==> src/rtl/kyber_pkg.sv <==
// Shared constants, FSM state type and the legal compression-width check
// used by the polynomial decompressor.
package kyber_pkg;

  localparam int unsigned KYBER_Q = 3329;
  localparam int unsigned KYBER_N = 256;
  localparam int unsigned D_W     = 4;

  typedef enum logic [1:0] {
    IDLE = 2'd0,
    RUN  = 2'd1,
    DONE = 2'd2
  } state_t;

  function automatic logic legal_d(input logic [D_W-1:0] dv);
    case (dv)
      4'd1, 4'd4, 4'd5, 4'd10, 4'd11: legal_d = 1'b1;
      default:                        legal_d = 1'b0;
    endcase
  endfunction

endpackage

==> src/rtl/decompress_module.sv <==
// Combinational coefficient decompression: round(x * q / 2^d).
module decompress_module
  import kyber_pkg::*;
(
  input  logic [15:0] x,
  input  logic [15:0] d,
  output logic [15:0] result
);

  logic [31:0] round_c;
  logic [31:0] prod_c;

  always_comb begin
    round_c = (d == 16'd0) ? 32'd0 : (32'd1 << (d - 16'd1));
    prod_c  = 32'(x) * 32'(KYBER_Q) + round_c;
    result  = 16'(prod_c >> d);
  end

endmodule

==> src/rtl/poly_decompress.sv <==
// Unpacks an LSB-first byte stream into 256 d-bit fields and emits one
// decompressed coefficient per field on a registered valid/ready stream.
module poly_decompress
  import kyber_pkg::*;
(
  input  logic        clk,
  input  logic        rst,
  input  logic        start,
  input  logic [3:0]  d,
  output logic        busy,
  output logic        done,
  output logic        err,
  input  logic        in_valid,
  output logic        in_ready,
  input  logic [7:0]  in_data,
  output logic        out_valid,
  input  logic        out_ready,
  output logic [15:0] out_coeff,
  output logic        out_last
);

  localparam int unsigned BUF_W      = 24;
  localparam int unsigned CNT_W      = 5;
  localparam int unsigned BYTE_CNT_W = 9;
  localparam int unsigned COEF_CNT_W = 8;

  state_t                 state, state_nx;
  logic [D_W-1:0]         d_q, d_nx;
  logic [BUF_W-1:0]       bits, bits_nx;
  logic [CNT_W-1:0]       cnt, cnt_nx;
  logic [BYTE_CNT_W-1:0]  byte_cnt, byte_cnt_nx;
  logic [COEF_CNT_W-1:0]  coef_cnt, coef_cnt_nx;
  logic                   busy_nx, done_nx, err_nx, in_ready_nx;
  logic                   out_valid_nx, out_last_nx;
  logic [15:0]            out_coeff_nx;

  logic [BYTE_CNT_W-1:0]  total_c, total_nx_c;
  logic [CNT_W-1:0]       dw_c, pop_w_c, rem_c;
  logic                   push_c, hs_c, pop_c;
  logic [15:0]            field_c, result_c;

  decompress_module u_decompress (
    .x      (field_c),
    .d      (16'(d_q)),
    .result (result_c)
  );

  // Next-state, bit-buffer and output-register logic
  always_comb begin
    total_c  = {d_q, 5'b0};
    dw_c     = {1'b0, d_q};
    push_c   = in_valid && in_ready;
    hs_c     = out_valid && out_ready;
    pop_c    = (state == RUN) && (cnt >= dw_c) && (!out_valid || out_ready);
    pop_w_c  = pop_c ? dw_c : '0;
    field_c  = 16'(bits & ((BUF_W'(1) << dw_c) - BUF_W'(1)));
    rem_c    = cnt - pop_w_c;

    state_nx     = state;
    d_nx         = d_q;
    err_nx       = 1'b0;
    bits_nx      = bits >> pop_w_c;
    cnt_nx       = rem_c + (push_c ? CNT_W'(8) : CNT_W'(0));
    byte_cnt_nx  = byte_cnt + BYTE_CNT_W'(push_c);
    coef_cnt_nx  = coef_cnt + COEF_CNT_W'(hs_c);
    out_valid_nx = out_valid;
    out_coeff_nx = out_coeff;
    out_last_nx  = out_last;

    // Newly accepted byte lands directly above the bits still buffered
    if (push_c) begin
      bits_nx = bits_nx | (BUF_W'(in_data) << rem_c);
    end

    if (pop_c) begin
      out_valid_nx = 1'b1;
      out_coeff_nx = result_c;
      out_last_nx  = (byte_cnt == total_c) && (cnt == dw_c);
    end else if (hs_c) begin
      out_valid_nx = 1'b0;
      out_last_nx  = 1'b0;
    end

    case (state)
      IDLE: begin
        if (start) begin
          if (legal_d(d)) begin
            state_nx    = RUN;
            d_nx        = d;
            bits_nx     = '0;
            cnt_nx      = '0;
            byte_cnt_nx = '0;
            coef_cnt_nx = '0;
          end else begin
            err_nx = 1'b1;
          end
        end
      end
      RUN: begin
        if (hs_c && (coef_cnt == COEF_CNT_W'(KYBER_N - 1))) begin
          state_nx    = DONE;
          byte_cnt_nx = '0;
          coef_cnt_nx = '0;
        end
      end
      DONE:    state_nx = IDLE;
      default: state_nx = IDLE;
    endcase

    total_nx_c  = {d_nx, 5'b0};
    busy_nx     = (state_nx == RUN);
    done_nx     = (state_nx == DONE);
    in_ready_nx = (state_nx == RUN) && (byte_cnt_nx < total_nx_c) &&
                  (cnt_nx <= CNT_W'(16));
  end

  always_ff @(posedge clk) begin
    if (rst) begin
      state     <= IDLE;
      d_q       <= '0;
      bits      <= '0;
      cnt       <= '0;
      byte_cnt  <= '0;
      coef_cnt  <= '0;
      busy      <= 1'b0;
      done      <= 1'b0;
      err       <= 1'b0;
      in_ready  <= 1'b0;
      out_valid <= 1'b0;
      out_coeff <= 16'd0;
      out_last  <= 1'b0;
    end else begin
      state     <= state_nx;
      d_q       <= d_nx;
      bits      <= bits_nx;
      cnt       <= cnt_nx;
      byte_cnt  <= byte_cnt_nx;
      coef_cnt  <= coef_cnt_nx;
      busy      <= busy_nx;
      done      <= done_nx;
      err       <= err_nx;
      in_ready  <= in_ready_nx;
      out_valid <= out_valid_nx;
      out_coeff <= out_coeff_nx;
      out_last  <= out_last_nx;
    end
  end

endmodule

==> config.mk <==
export PLATFORM = ihp-sg13g2
export DESIGN_NAME = poly_decompress
export DESIGN_NICKNAME = d
export VERILOG_FILES = /design/src/rtl/kyber_pkg.sv /design/src/rtl/decompress_module.sv /design/src/rtl/poly_decompress.sv
export SDC_FILE = /design/constraint.sdc
export NUM_CORES = 1
export LEC_CHECK = 0
export BUFFER_PORTS_ARGS = -buffer_cell sg13g2_buf_4
export CAP_MARGIN = 10
export CORE_MARGIN = 17
export CORE_UTILIZATION = 50
export DETAILED_ROUTE_END_ITERATION = 7
export PLACE_DENSITY = 0.67
export SYNTH_ARGS = -nofsm -noshare
export SYNTH_HDL_FRONTEND = slang
export SYNTH_SLANG_ARGS = --single-unit
==> constraint.sdc <==
create_clock -name clk -period 3.64 [get_ports clk]
set_clock_uncertainty 0.05 [all_clocks]
set_input_delay 0.364 -clock clk [delete_from_list [all_inputs] [get_ports clk]]
set_output_delay 0.364 -clock clk [all_outputs]
set_load 0.01 [all_outputs]
== Word level (Yosys, flattened, before mapping) ==
Index checks and enable logic that the tools add are counted.
Word-level totals
  output and inout port bits: 22
  memory bits (read-only): 0
  memories kept: 0
  bits in writable memories: 0
  input port bits: 17
  latch bits: 0
  bits in registers: 74
Operators by class
  divide/modulo/power cells: 0
  magnitude comparators: 3
  $mul: 1
  eq/ne operators: 11
  shift-type cells: 5
  mux-type cells: 32
  bitwise operators: 4
  reduce and logical (&&, ||, !) cells: 15
  add/subtract/negate cells: 7
Operator list (count)
  $mux W24: 4
  $add A28 B32 Y32: 1
  $mux W32: 1
  $shl A1 B16 Y32 const A: 1
  $shr A32 B4 Y16: 1
  $mul A16 B12 Y28 const B: 1
  $mux W9: 3
  $mux W8: 3
  $or A24 B24 Y24: 1
  $shl A8 B5 Y24: 1
  $shr A24 B4 Y24: 1
  $mux W4: 5
  $pmux W9 S2: 1
  $and A16 B16 Y16: 1
  $logic_not A16 Y1: 1
  $pmux W8 S2: 1
  $shl A1 B4 Y16 const A: 1
  $sub A16 B1 Y16 const B: 1
  $mux W5: 3
  $add A9 B1 Y9: 1
  $eq A9 B9 Y1: 1
  $lt A9 B9 Y1: 1
  $add A8 B1 Y8: 1
  $eq A4 B3 Y1 const B: 2
  other kinds (22): 40

== Logic depth before layout (Yosys ltp) ==
Gate-level depths: netlist of run 1.
  word-level depth: 11
  mapped depth: 21
  depth with buffers taken out: 15

== Cells and area by module ==
A second synthesis of run 1 with hierarchy kept.
Second synthesis, totals
  cell total of the unflattened synthesis: 2142
  area total of the unflattened synthesis: 25303.5 um2
By module, submodules not included
  decompress_module: instances 1, seq. area each 0.0 um2, cells each 1500, area each 15246.8 um2
  poly_decompress: instances 1, seq. area each 3527.2 um2, cells each 642, area each 10056.8 um2

== Least setup slack after synthesis of run 1 ==
No wires, ideal clock.
  path kind: reg2reg
  from: register d_q[2]
  to: register out_coeff[9]
  data required time: 3.463 ns
  setup slack: 0.904 ns
  cell stages (with the launch flop): 21
  clock period less this slack: 2.736 ns
  library setup time: 0.127 ns
  arrival time: 2.559 ns
  cell sequence: dfrbpq_1 > buf_8 > or3_1 > buf_4 > mux2_1 > buf_4 > a221oi_1 > a221oi_1 > xnor2_1 > o21ai_1 > a21o_2 > nand4_1 > a221oi_1 > buf_2 > o21ai_1 > buf_4 > xnor2_1 > mux2_1 > a21o_1 > a221oi_1 > a21oi_1
On the way
  word-level cells in the longest chain between the ends: 6
  elaborated cells between the ends (all ways): 13
  those cells by class: add/sub (3); mul (1); order compare (1); shift (3); mux (1); bitwise (1); reduce/logical (3)
RTL lines
  start: declaration: line poly_decompress.sv:28  | logic [D_W-1:0] d_q, d_nx;
  start signal: assignment: line poly_decompress.sv:134  | d_q <= d_nx;
  $shl A1 B4 Y16: line poly_decompress.sv:56  | field_c = 16'(bits & ((BUF_W'(1) << dw_c) - BUF_W'(1)));
  $sub A16 B1 Y16: line poly_decompress.sv:56
  $and A16 B16 Y16: line poly_decompress.sv:56
  $mul A16 B12 Y28: line decompress_module.sv:15  | prod_c = 32'(x) * 32'(KYBER_Q) + round_c;
  $add A28 B32 Y32: line decompress_module.sv:15
  $shr A32 B4 Y16: line decompress_module.sv:16  | result = 16'(prod_c >> d);
  end signal: assignment: line poly_decompress.sv:144  | out_coeff <= out_coeff_nx;
  end: declaration: line poly_decompress.sv:18  | output logic [15:0] out_coeff,
Parallel ways exist; a longest one is shown, timed or not.
A chain may end at the register's enable or synchronous reset.

== Worst setup path in the final report of run 1 ==
  from: register d_q[0]
  to: register out_coeff[11]
The elaborated chain is that of the path after synthesis.

==> metrics.cfg, run 1 <==
[critical_path]
cp_max_fo = 8
r2r_start = d_q[0]
required_ns = 3.76
crit_start = d_q[0]
r2r_slack_ns = 0.29
reg2reg_depth = 18
critPathKind = flop to flop
start_kind = flop
reg2reg_to = out_coeff[11]
critPathCaptureType = flop
arrival_ns = 3.47

[synthesis]
synth_top_area_cell = dfrbpq_1
ys_types = 39
postSynthAreaPerCell_um2 = 12.33
yosysWarnings = 1
synth_top_area_frac = 0.2191
synth_seq_cells = 68
yosysMostFrequentCell = nor2_1
synth_cells = 1233
ys_seq_area_frac = 0.2191
synth_area_leaders = dfrbpq_1 22%, mux2_1 9.7%, o21ai_1 6.5%
synthesis.area_um2 = 15210
ys.flop_type = dfrbpq_1
netlist_top_cells_count = 136 x nor2_1, 121 x nand2_1, 109 x o21ai_1, 87 x buf_1, 84 x a21oi_1

[floorplan]
die_h_um = 208.4
n_tap_cell = 0
pin_count = 39
start_util = 0.5145
rows = 45
dieArea_um2 = 43430
die_w_um = 208.4
core_um2 = 29560

[cells_and_area]
syn_to_final_growth_pct = 9.878
num_antenna_cells = 0
nets = 1353
drive_gt1_frac = 0.05201

[power_and_ir_drop]
p_sw_mw = 0.4256
intPower_mw = 1.782
clock_power_share = 0.431
ir_worst_vdd_v = 0.003291
cellLeakagePower_nw = 865.6
switching_share = 0.1927
p_comb_frac = 0.096
p_seq_frac = 0.473
power.density_nw_per_um2 = 132.2

[clock_network]
cts_max_path_buffers = 2
clock-root-buffer = buf_8
cts.sinks = 68
cts_htree_levels = 4
cts_buffers = 17
insertion_delay_ns = 0.29
cts.clk_slew.worst_paths_ns = 0.03
cts_tree = built

[timing]
rsz0062_at_grt = false
fmax_mhz = 298.7
slew_headroom = 0.7880
worst_pin_slew_ns = 0.5316
period_minus_slack_ns = 3.348
worst_hold_slack_ns = 0.1852
drv_fanout = 1
drv_slew = 0
hold_viol_final = 0
min_period_over_period = 0.9196
final.setup.tns_ns = 0
finalSetupViolCount = 0

[route]
antenna_left = 0
dr.pass1.iters = 5
vias = 9027
routed_wirelength_um = 34850
drt_iter0_markers = 587
route.detailed.drc = 0
viasPerCell = 6.707
wl_per_cell_um = 25.89

[min_path]
min_to = out_coeff[2]
hold_class = input port to flop
hp-start = rst
whs_path_depth = 2

[place]
place_hpwl_um = 28620
port_buffers = 34
gp_congestion = 0.5179

[flow_run]
drv_cap = 0

[outcome]
violations = max-fanout violations
outcome = finished, violations left

[global_route]
grt_pass1_vias = 8755
grt_use_total = 0.1076
grt_first_pass_wirelength_um = 55160
grt_remaining_overflow = 0
antenna_found_initial = 0
grt_max_degree = 17

## registers in the layout, indices dropped and copies added, names as in the netlist
name       cells
bits          24
byte_cnt       9
cnt            5
coef_cnt       8
d_q            4
done           1
err            1
in_ready       1
out_coeff     12
out_last       1
out_valid      1
state          1
## critical path, cell delays in order (launching register included)
cell and delay, ns:
dfrbpq_1 0.27, buf_2 0.17, buf_2 0.13, nand2_1 0.09, mux2_1 0.23, nand2b_1 0.11
a221oi_1 0.26, xnor2_1 0.14, o21ai_1 0.12, a21o_2 0.19, nand4_1 0.20, a221oi_1 0.28
buf_1 0.18, a221oi_1 0.10, and4_1 0.15, mux2_1 0.14, mux2_1 0.13, a221oi_1 0.18
o21ai_1 0.08
## layout make-up
type	instances	area, um2
clock buffer	17	749.3
clock inverter	12	65.32
fill	1764	12850
inverter	41	225.0
multi-input combinational	1004	10610
sequential	68	3331
tie	72	522.5
timing repair buffer	132	1212
## power by group through the flow
stage	combinational, mW	sequential (mW)	clock (mW)
final	0.213	1.04	0.951
after global placement	0.209	1.05	0
after CTS	0.210	1.04	0.970
after global routing	0.236	1.05	0.998
after detailed placement	0.209	1.05	0
after floorplan	0.149	1.05	0
## placed cells by master (no fill, tap or decap), types with 2 or more instances in the layout
| cell type | synthesis | final |
|---|---|---|
| a21o_2 | 2 | 2 |
| nand2_1 | 121 | 121 |
| a21oi_1 | 84 | 84 |
| buf_1 | 87 | 94 |
| xnor2_1 | 59 | 59 |
| and2_1 | 41 | 41 |
| a221oi_1 | 42 | 42 |
| xor2_1 | 27 | 27 |
| buf_4 | 6 | 34 |
| a21o_1 | 34 | 34 |
| or3_1 | 14 | 14 |
| or2_1 | 14 | 14 |
| tielo | 1 | 4 |
| mux2_1 | 81 | 81 |
| buf_16 | 0 | 16 |
| nand3b_1 | 5 | 5 |
| nor4_1 | 3 | 3 |
| and4_1 | 8 | 8 |
| dfrbpq_1 | 68 | 68 |
| nor2_1 | 136 | 136 |
| inv_1 | 40 | 52 |
| tiehi | 1 | 68 |
| buf_2 | 19 | 4 |
| nand2b_1 | 25 | 25 |
| nor3_1 | 30 | 30 |
| nand4_1 | 17 | 17 |
| nor2b_1 | 17 | 17 |
| a22oi_1 | 45 | 45 |
| nand2_2 | 5 | 5 |
| and3_1 | 10 | 10 |
| a21oi_2 | 2 | 2 |
| mux4_1 | 2 | 2 |
| nand3_1 | 61 | 61 |
| nor2_2 | 3 | 3 |
| o21ai_1 | 109 | 109 |
| or4_1 | 5 | 5 |
## how the worst max path moves through the flow
stage	endpoint	slack, ns	depth (start not counted)
6_report	out_coeff[11]	0.29	18
5_1_grt	out_coeff[11]	0.02	18
4_1_cts	out_coeff[9]	0.32	17
3_5_place_dp	out_coeff[7]	0.33	17
3_3_place_gp	out_coeff[7]	0.38	16
2_1_floorplan	out_coeff[9]	0.90	20
## routing by layer
layer | global-route usage | up-vias | wire length (um)
Metal5 | 0 | - | 61
Metal2 | 0.2733 | 4178 | 17410
Metal3 | 0.1654 | 344 | 14950
Metal1 | - | 4498 | -
Metal4 | 0.003279 | 7 | 2431
## timing repair
action                                  CTS  global route
endpoints found under the setup margin    0             2
resized for setup                         0             0
setup buffers                             0             2
hold buffers                              0             0
## through the flow
| stage | utilization | setup slack [ns] | total power [mW] | cells | cell area (um2) |
|---|---|---|---|---|---|
| final | 0.5654 | 0.2925 | 2.209 | 1346 | 16710 |
| after global routing | 0.5654 | 0.02104 | 2.279 | 1346 | 16710 |
| after global placement | 0.5373 | 0.3767 | 1.262 | 1315 | 15880 |
| after detailed placement | 0.5373 | 0.3311 | 1.262 | 1315 | 15880 |
| after CTS | 0.5648 | 0.3160 | 2.224 | 1344 | 16690 |
| after floorplan | - | 0.9042 | 1.199 | 1303 | 15720 |
## cell families after synthesis
group / synth area share
AO/OA/AOI/OAI: 0.2196
XOR/XNOR: 0.08209
buffers and inverters: 0.08269
flip-flops: 0.2191
multiplexers: 0.1017
other: 0.0009545
AND/OR/NAND/NOR: 0.2940
Note: power is estimated with default switching activity, not from simulation.
==> run 2: changes to the inputs <==
--- a/config.mk
+++ b/config.mk
@@ -7,10 +7,10 @@
 export LEC_CHECK = 0
 export BUFFER_PORTS_ARGS = -buffer_cell sg13g2_buf_4
 export CAP_MARGIN = 10
-export CORE_MARGIN = 17
 export CORE_UTILIZATION = 50
 export DETAILED_ROUTE_END_ITERATION = 7
 export PLACE_DENSITY = 0.67
+export SETUP_SLACK_MARGIN = 0.15
 export SYNTH_ARGS = -nofsm -noshare
 export SYNTH_HDL_FRONTEND = slang
 export SYNTH_SLANG_ARGS = --single-unit
==> metrics.cfg, run 2 (same netlist as run 1, synthesis figures left out) <==
[outcome]
outcome = finished, violations left  ; unchanged
violations = max-fanout violations  ; unchanged

[clock_network]
insertion_delay_ns = 0.30  ; was 0.29 ns
cts_buffers = 17  ; unchanged
cts.sinks = 68  ; unchanged
cts.clk_slew.worst_paths_ns = 0.03  ; about the same
clock-root-buffer = buf_8  ; unchanged
cts_htree_levels = 4  ; unchanged
cts_max_path_buffers = 2  ; unchanged
ctsHoldBuffers = 0  ; unchanged
cts_tree = built  ; unchanged

[route]
antenna_left = 0  ; unchanged
wl_metal2_um = 17600  ; was 17,410 um
routed_wirelength_um = 35280  ; was 34,850 um
viasPerCell = 6.702  ; was 6.707
dr.pass1.iters = 5  ; unchanged
drt_iter0_markers = 451  ; was 587
wl_per_cell_um = 25.98  ; was 25.89 um
wl_metal4_um = 2356  ; was 2431 um
routed-wl-metal3_um = 15280  ; was 14,950 um
route.detailed.drc = 0  ; unchanged
vias = 9101  ; was 9,027

[place]
dp.cells = 1322  ; was 1,315
dpl_cell_area_um2 = 15930  ; was 15,880 um2
port_buffers = 34  ; unchanged
gp_congestion = 0.5028  ; was 0.5179
place_hpwl_um = 28900  ; was 28,620 um

[global_route]
grt_remaining_overflow = 0  ; unchanged
grt_pass1_vias = 8721  ; was 8,755
grt_first_pass_wirelength_um = 55710  ; was 55,160 um
grt_use_total = 0.1064  ; was 0.1076
antenna_found_initial = 0  ; unchanged
grt_max_degree = 17  ; unchanged

[cells_and_area]
reg.largest.list = bits x24, out_coeff x12, byte_cnt x9  ; unchanged
largest_reg_flops = 24  ; unchanged
final_area_um2 = 16810  ; was 16,710 um2
nets = 1365  ; was 1,353
syn_to_final_growth_pct = 10.56  ; was 9.878%
drive_gt1_frac = 0.05449  ; was 0.05201
seq_area_um2 = 3331  ; unchanged
multi_input_area_um2 = 10620  ; was 10,610 um2
final_cell_mix = 136 x nor2_1, 121 x nand2_1, 109 x o21ai_1, 103 x buf_1, 84 x a21oi_1  ; was 136 x nor2_1, 121 x nand2_1, 109 x o21ai_1, 94 x buf_1, 84 x a21oi_1
num_antenna_cells = 0  ; unchanged
finalNonFillerCells = 1358  ; was 1,346
mostFrequentLayoutCell = nor2_1  ; unchanged
nFillCells = 1763  ; was 1,764
top_register = bits  ; unchanged

[timing]
fmax_mhz = 300.8  ; was 298.7 MHz
rsz0062_at_grt = true  ; was false
drv_slew = 0  ; unchanged
worst_pin_slew_ns = 0.4124  ; was 0.5316 ns
drv_fanout = 1  ; unchanged
finalSetupViolCount = 0  ; unchanged
min_period_over_period = 0.9132  ; was 0.9196
period_minus_slack_ns = 3.324  ; was 3.348 ns
hold_viol_final = 0  ; unchanged
final.setup.tns_ns = 0  ; unchanged
slew_headroom = 0.8355  ; was 0.7880

[critical_path]
critPathKind = flop to flop  ; unchanged
critPathCaptureType = flop  ; unchanged
start_kind = flop  ; unchanged
arrival_ns = 3.45  ; was 3.47 ns
required_ns = 3.76  ; about the same
cp_max_fo = 8  ; unchanged

[floorplan]
die_h_um = 209.4  ; was 208.4 um
pin_count = 39  ; unchanged
n_tap_cell = 0  ; unchanged
core_um2 = 29560  ; unchanged
dieArea_um2 = 43850  ; was 43,430 um2
rows = 45  ; unchanged
start_util = 0.5145  ; unchanged
die_w_um = 209.4  ; was 208.4 um

[power_and_ir_drop]
p_total_mw = 2.208  ; was 2.209 mW
power.density_nw_per_um2 = 131.3  ; was 132.2 nW/um2
cellLeakagePower_nw = 860.0  ; was 865.6 nW
ir_worst_vdd_v = 0.002341  ; was 0.003291 V

[min_path]
hold_class = input port to flop  ; unchanged

[flow_run]
drv_cap = 0  ; unchanged

## run 2: cell count changes in the layout (fill, tap and decap cells not counted), sizes merged
cell,delta
buf,+12
## run 2: where the power goes
part / switching (mW) / internal [mW] / total [mW]
Sequential: 0.00922 / 1.03 / 1.04
Combinational: 0.132 / 0.0823 / 0.214
Clock: 0.282 / 0.667 / 0.950
Total: 0.423 / 1.78 / 2.21
## run 2: path summary, 6_finish.rpt
path / from / endpoint / slack, ns / cells past startpoint
max: d_q[1] / out_coeff[9] / 0.32 / 18
min: rst / out_coeff[4] / 0.18 / 2
max reg2reg: d_q[1] / out_coeff[9] / 0.32 / 18
min reg2reg: out_coeff[4] / out_coeff[4] / 0.25 / 2
## run 2: metrics by stage
stage | hold slack [ns] | utilization | setup slack [ns]
global placement | 0.2449 | 0.5391 | 0.4238
CTS | 0.1713 | 0.5667 | 0.3115
detailed placement | 0.2511 | 0.5391 | 0.3342
floorplan | 0.2474 | - | 0.9042
global route | 0.1552 | 0.5689 | 0.1366
finish | 0.1787 | 0.5689 | 0.3158
## run 2: area by class of cell
cell class                 instances  share of cell area
timing repair buffer             144             0.07759
tie                               72             0.03108
clock inverter                    12            0.003885
inverter                          41             0.01338
clock buffer                      17             0.04457
sequential                        68              0.1981
multi-input combinational       1004              0.6314
## run 2: layer usage
layer,vias up,share of wire,GRT usage
Metal1,4535,-,-
Metal2,4195,0.50,0.2694
Metal3,362,0.43,0.1654
Metal4,9,0.067,0.002502
Metal5,-,0.0013,0
## run 2: worst max-delay path, stage by stage (launching register included)
cell and delay, ns:
dfrbpq_1 0.22, buf_1 0.13, buf_1 0.17, nor3_1 0.09, nor3_1 0.12, mux2_1 0.21, mux2_1 0.19, xnor2_1 0.14
xnor2_1 0.19, a21o_2 0.18, nand4_1 0.21, a221oi_1 0.32, buf_1 0.19, o21ai_1 0.12, xor2_1 0.13, mux2_1 0.16
a21o_1 0.14, a221oi_1 0.14, a21oi_1 0.09
## run 2: timing repair
action	CTS	global route
setup endpoints to repair	0	12
setup buffers	0	7
gates resized for setup	0	1
